--- src/rtl/sasebo_simon.sv ---
// Simon128/128 encryption core behind a SASEBO-style handshake.
// One round per clock. The key schedule is generated alongside the rounds.
module sasebo_simon #(
    parameter int ROUNDS = 68
) (
    input  logic         CLK,
    input  logic         RST,
    input  logic [767:0] Din,
    input  logic         Drdy,
    input  logic         EN,
    output logic [127:0] Dout,
    output logic         Dvld,
    output logic         BSY,
    output logic         Trig
);

    // z2 sequence stored leftmost-first, so Z2[i] is the constant bit for key step i.
    localparam logic [0:61] Z2 =
        62'b10101111011100000011010010011000101000010001111110010110110011;
    localparam logic [6:0] LAST_ROUND = 7'(ROUNDS - 1);

    logic [63:0] x, y, ka, kb;
    logic [6:0]  ctr;
    logic [5:0]  z_idx;
    logic        z_bit;
    logic [63:0] x_next, kb_next;
    logic        unused_din;

    // The low 512 bits of Din carry no information for this core.
    assign unused_din = ^Din[511:0];

    // The z2 index wraps at 62, so rounds 62..67 reuse the start of the sequence.
    assign z_idx = (ctr >= 7'd62) ? 6'(ctr - 7'd62) : ctr[5:0];
    assign z_bit = Z2[z_idx];

    assign x_next = y
                  ^ ({x[62:0], x[63]} & {x[55:0], x[63:56]})
                  ^ {x[61:0], x[63:62]}
                  ^ ka;

    assign kb_next = ~ka
                   ^ {kb[2:0], kb[63:3]}
                   ^ {kb[3:0], kb[63:4]}
                   ^ 64'h3
                   ^ {63'd0, z_bit};

    assign Trig = BSY;

    // NOTE: non-blocking assignments only in this block; every register sees pre-edge values.
    always_ff @(posedge CLK) begin
        if (RST) begin
            x    <= '0;
            y    <= '0;
            ka   <= '0;
            kb   <= '0;
            ctr  <= '0;
            Dout <= '0;
            Dvld <= 1'b0;
            BSY  <= 1'b0;
        end else begin
            Dvld <= 1'b0;
            if (BSY) begin
                x  <= x_next;
                y  <= x;
                ka <= kb;
                kb <= kb_next;
                if (ctr == LAST_ROUND) begin
                    Dout <= {x_next, x};
                    Dvld <= 1'b1;
                    BSY  <= 1'b0;
                    ctr  <= '0;
                end else begin
                    ctr <= ctr + 7'd1;
                end
            end else if (Drdy && EN) begin
                x   <= Din[767:704];
                y   <= Din[703:640];
                kb  <= Din[639:576];
                ka  <= Din[575:512];
                ctr <= '0;
                BSY <= 1'b1;
            end
        end
    end

endmodule

--- config.mk ---
export PLATFORM = ihp-sg13g2
export DESIGN_NAME = sasebo_simon
export DESIGN_NICKNAME = d
export VERILOG_FILES = /design/src/rtl/sasebo_simon.sv
export SDC_FILE = /design/constraint.sdc
export NUM_CORES = 1
export LEC_CHECK = 0
export BUFFER_PORTS_ARGS = -buffer_cell sg13g2_buf_2
export CORE_MARGIN = 22
export CORE_UTILIZATION = 47
export DETAILED_ROUTE_END_ITERATION = 7
export PLACE_DENSITY = 0.78
export SYNTH_ARGS = -nofsm -noshare
export SYNTH_HDL_FRONTEND = slang
export SYNTH_SLANG_ARGS = --single-unit
--- constraint.sdc ---
create_clock -name CLK -period 1.2 [get_ports CLK]
set_input_delay 0.06 -clock CLK [delete_from_list [all_inputs] [get_ports CLK]]
set_output_delay 0.06 -clock CLK [all_outputs]
set_load 0.005 [all_outputs]
After elaboration in Yosys (flattened, before gate mapping)
Memory sizes are Yosys's and may differ from the RTL's. Index checks and enable logic that the tools add are counted.

Bits in registers: 393. ROM bits: 64. Input bits: 772. Output and inout bits: 131. Word-level logic and storage cells: 47. Memories: 1.

Memory list: (no name shown) (words 64, width 1, rd ports 1, clocked after memory_dff 0, wr ports 0, line 34) `assign z_bit = Z2[z_idx];`.

$add $sub $neg: 2. Order comparisons: 2. Eq/ne operators: 1. Multiplexer cells: 18. Bitwise operators: 11. Reductions and logical operators: 4.

Operators by type and width (count): $mux W64 (8); $xor A64 B64 Y64 (5); $and A64 B64 Y64 (1); $not A64 Y64 (1); $xor A64 B1 Y64 (1); $mux W7 (3); $add A7 B1 Y7 const B (1); $eq A7 B7 Y1 const B (1); $ge A7 B6 Y1 const B (1); $ge A7 B7 Y1 const B (1); $not A6 Y7 (1); $mux W1 (6); $mux W6 (1); $sub A6 B6 Y6 const B (1); $not A2 Y2 (1); $reduce_and A2 Y1 (1); $reduce_bool A2 Y1 (1); $reduce_or A2 Y1 (1); $logic_and A1 B1 Y1 (1); $not A1 Y1 (1).

Longest topological paths before layout
Gate-level depths: netlist of the first run.

Depth in word-level cells: 8. Depth in mapped cells: 9. Gate-level depth less buffers: 7.

Worst setup path before layout of the first run
No wires, ideal clock.

Path type: reg-to-reg. From: reg ctr[1]. To: reg Dout[49]. Library setup time: 128 ps. Arrival time: 1032 ps. Data required time: 1072 ps. Slack: 39 ps. Cell stages (with the launch flop): 10. Buffers on the path: 4. Clock period less this slack: 1161 ps. Path through: dfrbpq_1 -> buf_16 -> and2_2 -> buf_8 -> nand4_1 -> nor2_2 -> buf_8 -> buf_16 -> nand2_2 -> a21oi_2.

Word-level cells in the longest chain between the ends: 2.

RTL lines: from (decl) (line 23) `logic [6:0] ctr;`; from (signal assigned) (line 73) `ctr <= ctr + 7'd1;`; $eq A7 B7 Y1 (line 67) `if (ctr == LAST_ROUND) begin`; $reduce_and A2 Y1 (no line); to (signal assigned) (line 68) `Dout <= {x_next, x};`; to (decl) (line 11) `output logic [127:0] Dout,`.

No other way between the ends. A chain may end at the register's enable or synchronous reset.

Final worst setup path of the first run
From: reg ctr[1]. To: reg Dout[60].

Same word-level chain as after synthesis.

==> summary.txt, run 1 <==
Routing
  • Metal3 WL: 57.0 mm
  • DRT Pass-1 Iters: 5
  • Drt initial violations: 1450
  • Wl on Metal2: 54.4 mm
  • Post-route ant nets: 0
  • DR WL Metal4: 4.95 mm
  • # DRC: 0
  • Final WL: 116 mm
  • WL per Instance: 29.3 um
  • Vias/cell: 5.63
  • Via Count: 22400

Global routing
  • Gr usage total: 11.9%
  • Initial antenna violation count: 0
  • Pin count of the biggest net entering global routing: 9
  • Number of global-route vias before repair: 21700
  • Global-route wire length before repair: 161 mm
  • GRT overflow: 0

Floorplanning
  • Initial Util: 47.4%
  • Io pins: 903
  • DIE WIDTH: 345 um
  • Core Rows: 79
  • Die H: 345 um
  • Die ar.: 119000 um^2
  • Tapcell Cnt: 0
  • Core Region: 89700 um^2

Critical path
  • Critical Path Fanout Max: 7
  • Setup crit end kind: flip-flop
  • Critical R2R Launch: ctr[1]
  • CP bufs+invs: 3
  • Req. time, crit path: 1.36 ns
  • Critical path class: reg -> reg
  • Critical Path Source: ctr[1]
  • FF-to-FF setup slack: -0.08 ns
  • Worst EP arrival: 1.44 ns
  • Worst setup SP type: flip-flop
  • CP max stage delay: 0.21 ns
  • Worst path depth: 8
  • Critical Path End: Dout[60]
  • Crit path cell chain: and2_2, nand4_1, nor2_2, buf_2, buf_8, buf_4, nand2_2, a21oi_2
  • Reg2Reg Depth: 8
  • CP top delay family: simple AND/OR/NAND/NOR gates
  • Worst path slowest cell: dfrbpq_2
  • Reg2reg end: Dout[60]

Run status
  • Failing checks: setup timing
  • Status: finished with violations

Clock tree
  • Bufs on Longest Clock Path: 3
  • Worst-Skew Late Latency: 0.30 ns
  • Num CTS Buffers: 59
  • Reg clk slew, reported paths: 0.03 ns
  • CTS Root Cell: buf_16
  • H-tree Lvls: 3
  • CTS tree: done
  • TritonCTS Sinks: 393

Layout
  • Ant diodes: 0
  • Syn-to-layout area delta: 34.1%
  • Storage cell area: 19300 um^2
  • # fillers: 4313
  • Most frequent cells in the layout: nand2_1, a21oi_1, buf_2, tiehi, dfrbpq_1
  • Most common cell after layout, fill and taps aside: nand2_1
  • Share of layout cells above drive strength 1: 24.1%
  • Area occupied by multi-input gates: 20700 um^2
  • Final #Nets: 4742

Placed design
  • Port Buffers: 390
  • DP Wirelength: 88.0 mm
  • GP Congestion: 0.587

STA
  • Endpoints failing setup: 55
  • Max-fanout violation count: 0
  • Max Freq: 0.780 GHz
  • Final TNS setup: -1.28 ns
  • Max_slew headroom: 89.4%
  • Fin crit share: 107%
  • RSZ-0062 raised after global routing: yes
  • Final critical-path required period: 1.28 ns
  • Clock Skews: 0.00940 ns
  • Hold slack: 0.0475 ns
  • Max-slew violations: 0
  • Setup WS post-layout: -0.0817 ns
  • Slew @ Worst Pin: 0.265 ns
  • Fin. Hold Viols: 0

Power and ir drop
  • Leakage: 2490 nW
  • Worst vdd ir: 0.0102 V
  • Power Dens Cells: 613 nW/um^2
  • Overall Power: 35.0 mW

Synthesis
  • Syn Inst Count: 2886
  • Yosys reg bits: 393
  • Mapped Area: 42500 um^2
  • Library cells used by synthesis: 37
  • Main synth FF type: dfrbpq_1
  • Syn. warnings: 1
  • Register area share after synthesis: 45.3%
  • Avg Cell Area, Syn: 14.7 um^2

Hold path
  • Worst hold stages: 5
  • Hold Crit Class: in -> reg

Job
  • Max cap viols: 0
-- power breakdown --
group / switching [mW] / internal [mW]
combinational: 2.01 / 1.66
clock: 4.19 / 7.99
sequential: 0.581 / 18.5
total: 6.78 / 28.2
-- worst register-to-register path, stage delays in order (launching register included) --
cell      delay [ns]
dfrbpq_2        0.21
and2_2          0.13
nand4_1         0.18
nor2_2          0.14
buf_2           0.11
buf_8           0.08
buf_4           0.13
nand2_2         0.08
a21oi_2         0.09
-- area by class of cell --
class	count	area share [%]
clock inverters	1	0.00955
tie cells	393	5.01
flip-flops and latches	393	33.8
inverters	6	0.0987
multi-input cells	2153	36.4
clock buffers	66	5.25
repair buffers	964	19.4
-- through the flow --
step,setup WS (ns),util [%],instances,area [um^2]
floorplan,0.0394,-,3278,45300
global placement,-0.109,55.6,3771,49900
detailed placement,-0.253,55.6,3775,49900
CTS,-0.0371,61.0,3947,54700
global route,-0.141,63.5,3976,57000
finish,-0.0817,63.5,3976,57000
-- cells by family after synthesis --
kind of cell / Yosys count / synth area share (%)
AOI/OAI and AO/OA: 613 / 13.9
xor gates and xnor gates: 321 / 11.0
buffers and inverters: 339 / 7.77
DFF: 393 / 45.3
muxes: 3 / 0.128
other: 1 / 0.0171
and+or+nand+nor: 1216 / 21.9
-- state kept, by name (all words and copies together), names as in the netlist --
register,cells
ka,64
x,64
ctr,7
kb,64
Dvld,1
Dout,128
y,64
BSY,1
-- layer usage --
layer	vias up	track usage (%)	part of all wire [%]
Metal3	769	21.7	49
Metal5	-	0	0.10
Metal1	11300	-	-
Metal4	16	0.140	4.3
Metal2	10300	26.1	47
-- repair_timing --
action / in CTS / in global routing
setup buffers: 2 / 27
hold buffers: 103 / 2
resized for setup: 28 / 274
hold endpoints to repair: 103 / 2
setup endpoints to repair: 119 / 122
pin swaps: 7 / 68
-- worst min-delay path by stage --
| stage | start | endpoint | slack (ns) |
|---|---|---|---|
| floorplan | Dvld | Dvld | 0.22 |
| global placement | Dout[60] | Dout[60] | 0.29 |
| detailed placement | Dout[27] | Dout[27] | 0.29 |
| CTS | Din[642] | y[2] | 0.000003 |
| global route | Din[623] | kb[47] | 0.002 |
| finish | Din[713] | x[9] | 0.05 |
-- synth_stat cells, types with 8 or more instances --
master    instances  area (um^2)
nand2_1         649         4710
a21oi_1         532         4830
nor2_1          394         2860
dfrbpq_1        393        19300
xnor2_1         259         3760
buf_1           177         1280
buf_2           127         1150
nor3_1           72          653
nand2_2          62          675
xor2_1           62          900
a21oi_2          60          871
buf_8            17          401
o21ai_1          13          118
buf_16            8          363
(Power assumes the default switching activity.)
==> run 2: changes to the inputs <==
--- a/config.mk
+++ b/config.mk
@@ -13,3 +13,4 @@
 export SYNTH_ARGS = -nofsm -noshare
 export SYNTH_HDL_FRONTEND = slang
 export SYNTH_SLANG_ARGS = --single-unit
+export TNS_END_PERCENT = 1
==> run 2 against run 1 <==
The run still ends with setup timing unresolved; combinational power barely moved; die area unchanged; global-route usage is the same; clock skew increased by 0.00087 ns; sequential power hardly changed; routed wire length decreased by 3.5%; utilization down 1.8 points; first-iteration DRC count is 14% lower; cell area fell by 2.8%; fmax increased by 1.8%; critical path type unchanged; largest cell class unchanged.
==> summary.txt, run 2 (synthesis gave the netlist of run 1 again) <==
Critical path
  • Critical path class: reg -> reg
  • FF-to-FF setup slack: -0.06 ns (+0.02 ns)
  • Reg2reg end: Dout[69]
  • Critical Path Fanout Max: 8 (+1)
  • Worst path depth: 8 (unchanged)
  • Req. time, crit path: 1.34 ns (-0.02 ns)
  • Critical Path End: Dout[69]
  • Critical R2R Launch: ctr[4]
  • Critical Path Source: ctr[4]
  • Setup crit end kind: flip-flop
  • Worst EP arrival: 1.40 ns (-0.04 ns)
  • Critical Path Most Common Cell: buf_16
  • CP top delay family: simple AND/OR/NAND/NOR gates
  • CP bufs+invs: 4 (+1)
  • Worst path slowest cell: dfrbpq_2
  • Crit path cell chain: buf_8, inv_8, and4_1, and2_2, buf_16, buf_16, nor2_2, nor3_2
  • Worst setup SP type: flip-flop
  • CP max stage delay: 0.23 ns (+0.02 ns)
  • Reg2Reg Depth: 8 (unchanged)

STA
  • Fin. Hold Viols: 0 (unchanged)
  • Slew @ Worst Pin: 0.274 ns (+0.00981 ns)
  • Final critical-path required period: 1.26 ns (-0.0224 ns)
  • Max Freq: 0.794 GHz (+1.8%)
  • Hold slack: 0.0502 ns (+0.00270 ns)
  • Max-fanout violation count: 0 (unchanged)
  • Max-slew violations: 0 (unchanged)
  • Clock Skews: 0.0103 ns (+0.000868 ns)
  • Endpoints failing setup: 7 (-87%)
  • Max_slew headroom: 89.1% (-0.39 points)
  • Setup WS post-layout: -0.0593 ns (+0.0224 ns)
  • RSZ-0062 raised after global routing: yes
  • Fin crit share: 105% (-1.9 points)

Floorplanning
  • Io pins: 903 (unchanged)
  • DIE WIDTH: 345 um (unchanged)
  • Die ar.: 119000 um^2 (unchanged)
  • Die H: 345 um (unchanged)
  • Core Rows: 79 (unchanged)
  • Core Region: 89700 um^2 (unchanged)
  • Tapcell Cnt: 0 (unchanged)
  • Initial Util: 47.4% (unchanged)

Clock tree
  • CTS Root Cell: buf_16
  • H-tree Lvls: 3 (unchanged)
  • Reg clk slew, reported paths: 0.03 ns (about the same)
  • TritonCTS Sinks: 393 (unchanged)
  • Worst-Skew Late Latency: 0.30 ns (about the same)
  • Bufs on Longest Clock Path: 3 (unchanged)
  • Num CTS Buffers: 59 (unchanged)
  • CTS tree: done

Power and ir drop
  • Power Dens Cells: 630 nW/um^2 (+2.6%)
  • Sequential share of power: 54.7% (about the same)
  • Switching Fraction: 19.2% (-0.16 points)
  • P_sw: 6.71 mW (-1.0%)
  • Worst vdd ir: 0.0102 V (-0.16%)
  • Overall Power: 34.9 mW (-0.20%)
  • Internal power: 28.2 mW (about the same)
  • Combinational power share: 10.4% (about the same)
  • Clock network fraction of total power: 34.8% (about the same)
  • Leakage: 2530 nW (+1.7%)

Global routing
  • Initial antenna violation count: 0 (unchanged)
  • Global-route wire length before repair: 161 mm (unchanged)
  • Pin count of the biggest net entering global routing: 9 (unchanged)
  • Gr usage total: 11.9% (unchanged)
  • Number of global-route vias before repair: 21700 (+0.014%)
  • GRT overflow: 0 (unchanged)

Routing
  • Vias/cell: 5.52 (-1.9%)
  • Final WL: 112 mm (-3.5%)
  • WL per Instance: 28.4 um (-3.1%)
  • # DRC: 0 (unchanged)
  • Via Count: 21900 (-2.3%)
  • Drt initial violations: 1240 (-14%)
  • DRT Pass-1 Iters: 4 (-1)
  • Post-route ant nets: 0 (unchanged)

Placed design
  • Port Buffers: 390 (unchanged)
  • DP Wirelength: 88.0 mm (unchanged)
  • GP Congestion: 0.587 (unchanged)

Layout
  • Storage cell area: 19300 um^2 (about the same)
  • Area occupied by multi-input gates: 20300 um^2 (-2.1%)
  • Final #Nets: 4724 (-0.38%)
  • Top reg by flops: Dout
  • Share of layout cells above drive strength 1: 21.0% (-3.1 points)
  • Syn-to-layout area delta: 30.4%
  • Most frequent cells in the layout: nand2_1, a21oi_1, buf_2, tiehi, dfrbpq_1
  • Most common cell after layout, fill and taps aside: nand2_1
  • Max reg flops: 128 (unchanged)
  • # fillers: 4506 (+4.5%)
  • Ant diodes: 0 (unchanged)
  • Final core occ: 61.7% (-1.8 points)

Hold path
  • Hold Crit Class: in -> reg

Run status
  • Status: finished with violations
  • Failing checks: setup timing

Job
  • Max cap viols: 0 (unchanged)
run 2: stage by stage:
step	setup TNS (ns)	worst slack, ns	instance area, um^2	std cells
2_1_floorplan	0	0.0394	45300	3278
6_report	-0.199	-0.0593	55400	3958
5_1_grt	-3.98	-0.124	55400	3958
3_3_place_gp	-3.80	-0.109	49900	3771
3_5_place_dp	-8.76	-0.253	49900	3775
4_1_cts	-0.288	-0.0371	54700	3947
run 2: routing by layer:
layer   wire (um)  vias to the layer above  GRT usage [%]
Metal1          -                    11300              -
Metal3      56500                      608           21.7
Metal4       4150                        0          0.140
Metal2      51700                     9965           26.1
Metal5          0                        -              0
run 2: worst min-delay path, cell delays in order:
cell and delay [ns]:
buf_2 0.06, nand2_1 0.05, a21oi_1 0.07, a21oi_1 0.05, nor2_1 0.03
run 2: final cells by class:
cell class	instances	share of cell area, %
Clock buffer	66	5.40
Clock inverter	1	0.00982
Inverter	6	0.102
Multi-Input combinational cell	2153	36.6
Sequential cell	393	34.8
Tie cell	393	5.15
Timing Repair Buffer	946	17.9
run 2: worst min-delay path by stage:
stage                  start       end  slack [ns]  depth (start not counted)
floorplan               Dvld      Dvld        0.22                          0
global placement    Dout[60]  Dout[60]        0.29                          2
detailed placement  Dout[27]  Dout[27]        0.29                          2
CTS                 Din[642]      y[2]    0.000003                          5
global route        Din[623]    kb[47]       0.002                          5
finish              Din[613]    kb[37]        0.05                          5
run 2: what timing repair did:
action,4_1_cts,5_1_grt
resized for setup,26,94
pin swaps,7,41
setup buffers,2,9
endpoints found under the hold margin,103,2
endpoints found under the setup margin,119,122
hold buffers,103,2
gates cloned,0,0
run 2: power by group through the flow:
| stage | Combinational, mW | Clock, mW | Sequential, mW |
|---|---|---|---|
| floorplan | 2.53 | 0 | 18.8 |
| global placement | 3.19 | 0 | 19.2 |
| detailed placement | 3.27 | 0 | 19.2 |
| CTS | 3.51 | 12.1 | 19.1 |
| global route | 3.97 | 12.6 | 19.1 |
| finish | 3.64 | 12.1 | 19.1 |
==> run 3: changes to the inputs <==
--- a/config.mk
+++ b/config.mk
@@ -6,9 +6,11 @@
 export NUM_CORES = 1
 export LEC_CHECK = 0
 export BUFFER_PORTS_ARGS = -buffer_cell sg13g2_buf_2
+export CAP_MARGIN = 20
 export CORE_MARGIN = 22
 export CORE_UTILIZATION = 47
 export DETAILED_ROUTE_END_ITERATION = 7
+export MAX_ROUTING_LAYER = Metal4
 export PLACE_DENSITY = 0.78
 export SYNTH_ARGS = -nofsm -noshare
 export SYNTH_HDL_FRONTEND = slang
==> run 3 against run 2 <==
The flow still finishes with violations (setup timing); critical path type unchanged; setup slack better by 0.018 ns; clock power about the same; largest cell class unchanged; die area unchanged; register-to-register slack better by 0.02 ns; routed wire length down 0.20%; critical endpoint is now Dout[66]; clock-buffer cell count unchanged; first-iteration DRC count up 1.2%.
==> summary.txt, run 3 (synthesis gave the netlist of run 1 again) <==
Run status
  • Status: finished with violations
  • Failing checks: setup timing

Power and ir drop
  • Leakage: 2530 nW (about the same)
  • Power Dens Cells: 630 nW/um^2 (about the same)
  • Worst vdd ir: 0.0103 V (+0.88%)
  • Overall Power: 34.9 mW (about the same)

Routing
  • DRT Pass-1 Iters: 4 (unchanged)
  • Drt initial violations: 1255 (+1.2%)
  • Post-route ant nets: 0 (unchanged)
  • Final WL: 112 mm (-0.20%)
  • Vias/cell: 5.49 (-0.66%)
  • Via Count: 21700 (-0.71%)
  • # DRC: 0 (unchanged)
  • WL per Instance: 28.3 um (-0.15%)

Clock tree
  • Num CTS Buffers: 59 (unchanged)
  • H-tree Lvls: 3 (unchanged)
  • Bufs on Longest Clock Path: 3 (unchanged)
  • CTS tree: done
  • Worst-Skew Late Latency: 0.30 ns (about the same)
  • TritonCTS Sinks: 393 (unchanged)
  • Reg clk slew, reported paths: 0.03 ns (about the same)
  • CTS Root Cell: buf_16

STA
  • Max-fanout violation count: 0 (unchanged)
  • Slew @ Worst Pin: 0.292 ns (+0.0175 ns)
  • Hold slack: 0.0487 ns (-0.00152 ns)
  • Clock Skews: 0.0108 ns (+0.000533 ns)
  • Setup WS post-layout: -0.0418 ns (+0.0175 ns)
  • Final critical-path required period: 1.24 ns (-0.0175 ns)
  • Max_slew headroom: 88.4% (-0.70 points)
  • Max-slew violations: 0 (unchanged)
  • Fin. Hold Viols: 0 (unchanged)
  • Fin crit share: 103% (-1.5 points)
  • Endpoints failing setup: 8 (+1)
  • RSZ-0062 raised after global routing: yes
  • Max Freq: 0.805 GHz (+1.4%)
  • Final TNS setup: -0.156 ns (+0.0437 ns)

Layout
  • Syn-to-layout area delta: 30.3% (about the same)
  • Most frequent cells in the layout: nand2_1, a21oi_1, buf_2, tiehi, dfrbpq_1
  • Final #Nets: 4722 (-0.042%)
  • Final core occ: 61.7% (about the same)
  • # fillers: 4511 (+0.11%)
  • Storage cell area: 19300 um^2 (unchanged)
  • Post-route cell area: 55400 um^2 (about the same)
  • Max reg flops: 128 (unchanged)
  • Most common cell after layout, fill and taps aside: nand2_1
  • Ant diodes: 0 (unchanged)
  • Share of layout cells above drive strength 1: 20.9% (-0.040 points)
  • Top reg by flops: Dout
  • Area occupied by multi-input gates: 20300 um^2 (about the same)

Critical path
  • Critical Path Most Common Cell: buf_16
  • Worst path slowest cell: dfrbpq_2
  • Critical Path Fanout Max: 8 (unchanged)
  • Req. time, crit path: 1.35 ns (about the same)
  • CP bufs+invs: 4 (unchanged)
  • CP max stage delay: 0.22 ns (about the same)
  • Worst EP arrival: 1.39 ns (about the same)
  • Worst setup SP type: flip-flop
  • Setup crit end kind: flip-flop
  • Critical path class: reg -> reg
  • Crit path cell chain: buf_8, inv_8, and4_1, and2_2, buf_16, buf_16, nor2_1, nor3_2
  • CP top delay family: simple AND/OR/NAND/NOR gates

Placed design
  • DP Wirelength: 88.0 mm (unchanged)
  • Area after DPL: 49900 um^2 (unchanged)
  • Port Buffers: 390 (unchanged)
  • GP Congestion: 0.735 (+25%)

Floorplanning
  • Initial Util: 47.4% (unchanged)
  • Tapcell Cnt: 0 (unchanged)
  • Die ar.: 119000 um^2 (unchanged)
  • Io pins: 903 (unchanged)
  • Die H: 345 um (unchanged)
  • DIE WIDTH: 345 um (unchanged)
  • Core Rows: 79 (unchanged)
  • Core Region: 89700 um^2 (unchanged)

Global routing
  • Number of global-route vias before repair: 21900 (+0.84%)
  • Initial antenna violation count: 0 (unchanged)
  • Pin count of the biggest net entering global routing: 9 (unchanged)
  • GRT overflow: 0 (unchanged)
  • Gr usage total: 16.4% (+4.5 points)
  • Global-route wire length before repair: 161 mm (+0.24%)

Job
  • Max cap viols: 0 (unchanged)

Hold path
  • Hold Crit Class: in -> reg
[run 3: per-layer routing]
| layer | vias up | routed length [um] | share of wire (%) | track usage (%) |
|---|---|---|---|---|
| Metal5 | - | 0 | 0 | - |
| Metal4 | 0 | 3520 | 3.1 | 0.137 |
| Metal3 | 571 | 56500 | 50 | 21.7 |
| Metal2 | 9853 | 52100 | 46 | 26.0 |
| Metal1 | 11300 | - | - | - |
[run 3: what timing repair did]
action                                 CTS  global route
cloned                                   0             0
setup endpoints to repair              119           124
hold buffers                           103             0
resized for setup                       26            92
setup buffers                            2             9
endpoints found under the hold margin  103             0
pin swaps                                7            40
[run 3: tightest hold or removal path, stage by stage]
cell	delay (ns)
buf_2	0.07
nand2_1	0.05
a21oi_1	0.06
a21oi_1	0.04
nor2_1	0.03
[run 3: stage by stage]
stage                     std cells  worst slack, ns
after floorplan                3278           0.0394
after global placement         3771           -0.109
after detailed placement       3775           -0.253
after CTS                      3947          -0.0371
after global routing           3956           -0.123
final                          3956          -0.0418
[run 3: path summary, 6_finish.rpt]
check | startpoint | to | slack [ns] | cells past startpoint
min reg2reg | Dout[38] | Dout[38] | 0.30 | 2
max reg2reg | ctr[4] | Dout[66] | -0.04 | 8
min | Din[698] | y[58] | 0.05 | 5
max | ctr[4] | Dout[66] | -0.04 | 8
[run 3: power by group]
part / switching [mW] / internal (mW)
Combinational: 1.97 / 1.66
Clock: 4.15 / 7.99
Sequential: 0.577 / 18.5
Total: 6.70 / 28.2
[run 3: cell type report]
type	instances	area share [%]
clock buffers	66	5.41
clock inverters	1	0.00983
inverters	6	0.102
multi-input cells	2153	36.6
flip-flops and latches	393	34.8
tie cells	393	5.15
repair buffers	944	17.9
